**src/rtl/tdm_demux4.sv**
```systemverilog
// tdm_demux4 -- receive side of a 4:1 time-multiplexed link.
//
// Slots of the serial stream carry channels a, b, c, d in order; sync marks
// the slot-0 sample. Slots 0..2 are collected into shadow registers and all
// four channel outputs are updated together when slot 3 arrives.
//
// Parameters:
//   W            data width of each channel and of din
// Ports:
//   clk          system clock, rising edge
//   reset        synchronous, active-high reset
//   din [W]      serial sample for the current slot (valid when en=1)
//   en           sample strobe
//   sync         frame marker, high with the slot-0 sample
//   a,b,c,d [W]  registered channel outputs
//   slot [2]     slot index expected for the next accepted sample
//   locked       high while aligned to the frame
//   frame_valid  one-cycle pulse after a..d were updated
// Optional (macro TDM_DEMUX_ERR_EN):
//   sync_err     one-cycle pulse on an early or missing marker
//   err_cnt [8]  saturating count of marker errors
module tdm_demux4 #(
  parameter int unsigned W = 1
) (
  input  logic         clk,
  input  logic         reset,
  input  logic [W-1:0] din,
  input  logic         en,
  input  logic         sync,
  output logic [W-1:0] a,
  output logic [W-1:0] b,
  output logic [W-1:0] c,
  output logic [W-1:0] d,
  output logic [1:0]   slot,
  output logic         locked,
  output logic         frame_valid
`ifdef TDM_DEMUX_ERR_EN
  ,
  output logic         sync_err,
  output logic [7:0]   err_cnt
`endif
);

  typedef enum logic {UNLOCKED, LOCKED} state_t;

  state_t         state_q, state_d;
  logic [1:0]     slot_q, slot_d;
  logic [W-1:0]   sh0_q, sh0_d, sh1_q, sh1_d, sh2_q, sh2_d;
  logic [W-1:0]   a_q, a_d, b_q, b_d, c_q, c_d, d_q, d_d;
  logic           fv_q, fv_d;

  // State register
  always_ff @(posedge clk) begin
    if (reset) begin
      state_q <= UNLOCKED;
      slot_q  <= '0;
      sh0_q   <= '0;
      sh1_q   <= '0;
      sh2_q   <= '0;
      a_q     <= '0;
      b_q     <= '0;
      c_q     <= '0;
      d_q     <= '0;
      fv_q    <= 1'b0;
    end else begin
      state_q <= state_d;
      slot_q  <= slot_d;
      sh0_q   <= sh0_d;
      sh1_q   <= sh1_d;
      sh2_q   <= sh2_d;
      a_q     <= a_d;
      b_q     <= b_d;
      c_q     <= c_d;
      d_q     <= d_d;
      fv_q    <= fv_d;
    end
  end

  // Next-state and datapath
  always_comb begin
    state_d = state_q;
    slot_d  = slot_q;
    sh0_d   = sh0_q;
    sh1_d   = sh1_q;
    sh2_d   = sh2_q;
    a_d     = a_q;
    b_d     = b_q;
    c_d     = c_q;
    d_d     = d_q;
    fv_d    = 1'b0;
    if (en) begin
      case (state_q)
        UNLOCKED: begin
          if (sync) begin
            sh0_d   = din;
            slot_d  = 2'd1;
            state_d = LOCKED;
          end
        end
        LOCKED: begin
          if (sync) begin
            // Normal start or early marker: either way restart the frame here.
            sh0_d  = din;
            slot_d = 2'd1;
          end else begin
            case (slot_q)
              2'd0: state_d = UNLOCKED;   // missing marker
              2'd1: begin
                sh1_d  = din;
                slot_d = 2'd2;
              end
              2'd2: begin
                sh2_d  = din;
                slot_d = 2'd3;
              end
              2'd3: begin
                a_d    = sh0_q;
                b_d    = sh1_q;
                c_d    = sh2_q;
                d_d    = din;
                fv_d   = 1'b1;
                slot_d = 2'd0;
              end
            endcase
          end
        end
        default: state_d = UNLOCKED;
      endcase
    end
  end

  // Outputs
  always_comb begin
    a           = a_q;
    b           = b_q;
    c           = c_q;
    d           = d_q;
    slot        = slot_q;
    locked      = (state_q == LOCKED);
    frame_valid = fv_q;
  end

`ifdef TDM_DEMUX_ERR_EN
  logic       err_ev;
  logic       sync_err_q, sync_err_d;
  logic [7:0] err_cnt_q, err_cnt_d;

  // Early marker (sync on slot 1..3) or missing marker (no sync on slot 0).
  always_comb begin
    err_ev = en && (state_q == LOCKED) && (sync ? (slot_q != 2'd0) : (slot_q == 2'd0));
    sync_err_d = err_ev;
    err_cnt_d  = err_cnt_q;
    if (err_ev && (err_cnt_q != 8'hFF)) err_cnt_d = err_cnt_q + 8'd1;
  end

  always_ff @(posedge clk) begin
    if (reset) begin
      sync_err_q <= 1'b0;
      err_cnt_q  <= '0;
    end else begin
      sync_err_q <= sync_err_d;
      err_cnt_q  <= err_cnt_d;
    end
  end

  always_comb begin
    sync_err = sync_err_q;
    err_cnt  = err_cnt_q;
  end
`endif

endmodule

```
**config.mk**
```make
export PLATFORM = asap7
export DESIGN_NAME = tdm_demux4
export DESIGN_NICKNAME = d
export VERILOG_FILES = /design/src/rtl/tdm_demux4.sv
export SDC_FILE = /design/constraint.sdc
export NUM_CORES = 1
export LEC_CHECK = 0
export BUFFER_PORTS_ARGS = -buffer_cell BUFx2_ASAP7_75t_R
export CAP_MARGIN = 20
export CORE_AREA = 3 3 7.1 7.3
export CORNER = WC
export CTS_CLUSTER_SIZE = 12
export DETAILED_ROUTE_END_ITERATION = 10
export DIE_AREA = 0 0 10.1 10.3
export PLACE_DENSITY = 0.72
export SLEW_MARGIN = 10
export SYNTH_ARGS = -nofsm -noshare
export SYNTH_HDL_FRONTEND = slang
export SYNTH_SLANG_ARGS = --single-unit
```
**constraint.sdc**
```tcl
# times in ps, capacitances in fF
create_clock -name clk -period 440 [get_ports clk]
set_input_delay 132 -clock clk [delete_from_list [all_inputs] [get_ports clk]]
set_output_delay 132 -clock clk [all_outputs]
set_load 2 [all_outputs]
```
; ---- Yosys cells after proc, flatten, opt, wreduce, memory -nomap -nowiden
; Index checks and enable logic that the tools add are counted.
[totals]
ff_bits = 11
in_bits = 5
output_inout_bits = 8
[op_classes]
eq_ne = 5
mux = 10
n_bitwise = 3
n_reduce_logical = 7
[op_table]
columns = op, count
row1 = AND reduction 4 bit, 3
row2 = case mux 2 bit (3 select lines), 1
row3 = 2-to-1 mux 1 bit, 5
row4 = inequality test 5 x 2 -> 1 bit (second input constant), 1
row5 = == test 2 bit (second input constant), 2
row6 = 2-to-1 mux 2 bit, 2
row7 = case mux 2 bit (2 select lines), 1
row8 = OR reduction 4 bit, 1
row9 = NOT 1 bit, 3
row10 = AND reduction 3 bit, 1
row11 = == test 2 x 1 -> 1 bit (second input constant), 1
row12 = zero test 2 bit, 1
row13 = inequality test 2 bit (second input constant), 1
row14 = case mux 1 bit (2 select lines), 1
row15 = AND reduction 2 bit, 1

; ---- Depth between registers and ports, before layout
[logic_depth]
depth_word = 4
depth_mapped = 5

; ---- Worst setup path after synthesis
; Ideal clock, no wire load.
[synth_timing]
path_kind = input -> register
from = input en
to = register sh1_q
arrival_time_ps = 306.9
required_time_ps = 413.1
slack_ps = 106.3
path_stages = 5
path_cell_list = INVx2 OR5x1 NAND2x1 OA211x2 BUFx6f
[synth_between]
elab_chain_len = 1
[synth_rtl]
columns = element, line_no
row1 = "start, declared", 28  ; input logic en,
row2 = AND reduction 4 bit (no line), n/a
row3 = "end signal, assigned", 58  ; sh1_q <= '0;
row4 = "end signal, assigned", 69  ; sh1_q <= sh1_d;
row5 = "end, declared", 48  ; logic [W-1:0] sh0_q, sh0_d, sh1_q, sh1_d, sh2_q, sh2_d;
; Every way passes these cells.
; A chain may end at the register's enable or synchronous reset.

; ---- Final worst setup path
[layout_timing]
from = register state_q (netlist: locked)
to = output locked
[layout_rtl]
columns = element, line_no
row1 = "start, declared", 46  ; state_t state_q, state_d;
row2 = "start signal, assigned", 66  ; state_q <= state_d;
row3 = "end, declared", 35  ; output logic locked,
; No word-level cell between the ends.

==> impl_metrics.env <==
export IMPL_worstPathRequired_ps=308
export IMPL_power_leakage_uw=0.116
export IMPL_ant_nets=0
export IMPL_cp_arrival_ps=240
export IMPL_reg2reg_depth=3
export IMPL_viasPerCell=4.86
export IMPL_drv_slew=0
export IMPL_status="finished clean"
export IMPL_synth_compound_area_share=0.174
export IMPL_syn_num_nets=67
export IMPL_drt_wl_total_um=141
export IMPL_critPathKind="flop to output pin"
export IMPL_placed_cell_area_sq_um=8.92
export IMPL_die_area_sq_um=104
export IMPL_worstHoldPathCells=2
export IMPL_postSynthCellCount=62
export IMPL_grt_pass1_vias=477
export IMPL_nFillCells=101
export IMPL_io_buffers=12
export IMPL_gp_congestion=0.470
export IMPL_nets=77
export IMPL_holdBufCountCts=0
export IMPL_cpPeakStageDelay_ps=117
export IMPL_ys_flop_type="DFFHQNx1"
export IMPL_cp_slowest_cell="DFFHQNx1"
export IMPL_wl_m2_um=54
export IMPL_dp_hpwl_um=121
export IMPL_synth_cell_type_count=21
export IMPL_synth_xor_area_share=0
export IMPL_cts_resized_gates=0
export IMPL_fin_area_sq_um=9.35
export IMPL_yosysWarnings=1
export IMPL_syn2layout_area_growth_pct=17.6
export IMPL_ys_ff_latch=11
export IMPL_postSynth_asyncResetShare=0
export IMPL_syn_avg_cell_area_sq_um=0.128
export IMPL_synth_comb_area_leader="simple AND/OR/NAND/NOR gates"
export IMPL_yosys_area_share_simple=0.235
export IMPL_netlist_area_leader_share=0.404
export IMPL_die_x_um=10.1
export IMPL_clock_latency_ps=60
export IMPL_synth_area_leaders="DFFHQNx1, NAND2x1, OA211x2"
export IMPL_ir_drop_v=0.00128
export IMPL_synth_most_common_cell="DFFHQNx1"
export IMPL_clk_path_buf_depth=2
export IMPL_antennaDiodeCount=0
export IMPL_fmax_ghz=2.69
export IMPL_initial_core_util=0.484
export IMPL_path_clk_slew_ps=35
export IMPL_wl_m3_um=61
export IMPL_cap_violations=0
export IMPL_cts_setup_buffers=0
export IMPL_grt_max_degree=8
export IMPL_drcViolationCount=0
export IMPL_htree_levels=1
export IMPL_synth_fa_ha_area_frac=0
export IMPL_synth_top_area_cell="DFFHQNx1"
export IMPL_ys_top_cells_by_count="DFFHQNx1, INVx1, NAND2x1"
export IMPL_wire_per_inst_um=1.40
export IMPL_rsz0062_at_grt="false"
export IMPL_worst_slew_pin_slew_ps=94.3
export IMPL_dr_pass1_iters=2
export IMPL_first_iter_violations=17
export IMPL_syn_area_sq_um=7.95
export IMPL_final_setup_viol_count=0
export IMPL_via_count=491
export IMPL_num_rows=15
export IMPL_cts_tree="done"
export IMPL_hold_viol=0
export IMPL_post_route_period_util=0.845
export IMPL_setup_tns_final_ps=0
export IMPL_overflow=0
export IMPL_power_density_nw_per_um2=5310
export IMPL_ioPinCount=13
export IMPL_core_sq_um=16.4
export IMPL_end_kind="output pin"
export IMPL_drive_above_1_share=0.408
export IMPL_relSlewSlack=0.705
export IMPL_fin_skew_ps=4.96
export IMPL_path_cells="INVx5 > BUFx2"
export IMPL_grt_pass1_wl_um=215
export IMPL_dr_wl_m4_um=17
export IMPL_startpoint_type="flop"
export IMPL_multi_input_area_sq_um=3.25
export IMPL_ff_latch_area_sq_um=3.21
export IMPL_clock_sinks=11
export IMPL_numCtsBuffers=3
export IMPL_die_h_um=10.3
export IMPL_hold_class="flop to flop"
export IMPL_ys_seq_area_frac=0.404
export IMPL_grtUsageTotal=0.0173
export IMPL_path_max_fanout=5
export IMPL_root_buffer="BUFx2"
export IMPL_final_min_clock_period_ps=372
[report_power, final]
part | internal [uW] | switching [uW]
logic | 1.76 | 2.31
registers | 23.8 | 0.711
clock network | 12.9 | 8.13
[per-stage QoR]
step / total power, uW / hold slack, ps / setup WS (ps) / util / instances
2_1_floorplan: 28.4 / 91.7 / 106 / - / 62
4_1_cts: 49.7 / 95.8 / 68.1 / 0.570 / 101
6_report: 49.6 / 95.3 / 68.2 / 0.570 / 101
3_5_place_dp: 29.6 / 94.9 / 70.1 / 0.544 / 97
3_3_place_gp: 29.5 / 94.6 / 72.7 / 0.544 / 97
5_1_grt: 50.8 / 97.0 / 60.5 / 0.570 / 101
[final cells by class]
type | instances | area share
Sequential cell | 11 | 0.343
Clock buffer | 4 | 0.0452
Tap cell | 30 | 0.0936
Inverter | 13 | 0.0764
Timing Repair Buffer | 12 | 0.0936
Multi-Input combinational cell | 31 | 0.348
[logic make-up (layout without fill, tap and decap cells)]
logic type / count (synthesis) / in the layout
AO/OA/AOI/OAI: 13 / 13
buffers and inverters: 20 / 29
flip-flops: 11 / 11
AND/OR/NAND/NOR: 18 / 18
[path summary, 6_finish.rpt]
kind,slack (ps),startpoint,end
min reg2reg,95,d$_SDFFE_PP0P_,d$_SDFFE_PP0P_
min,95,d$_SDFFE_PP0P_,d$_SDFFE_PP0P_
max reg2reg,138,locked$_SDFFE_PP0P_,d$_SDFFE_PP0P_
max,68,locked$_SDFFE_PP0P_,locked
[worst max-delay path: cells and delay by family, from the launching register on]
kind | cells | cell delay [ps]
buffers and inverters | 2 | 61
flip-flops | 1 | 117
[cells in the final DEF (no fill, tap or decap), types with 2 or more instances in the layout]
cell type and instances:
BUFx2 15, DFFHQNx1 11, INVx1 9, NAND2x1 8, OA211x2 6, AO21x1 4, OR3x1 3, OR5x1 2
AOI21x1 2
[routing by layer]
metal,GRT usage,up-vias,share of wire
M4,0.0157,10,0.12
M3,0.0295,18,0.43
M6,0,0,0
M1,-,218,-
M2,0.0295,245,0.38
M7,0,-,0
M5,0.0114,0,0.057
[sequential cells by signal, summed over array words and instances (netlist names)]
register	flops
d	1
a	1
sh0_q	1
sh2_q	1
sh1_q	1
b	1
c	1
slot	2
frame_valid	1
locked	1
Note: power is estimated with default switching activity, not from simulation.
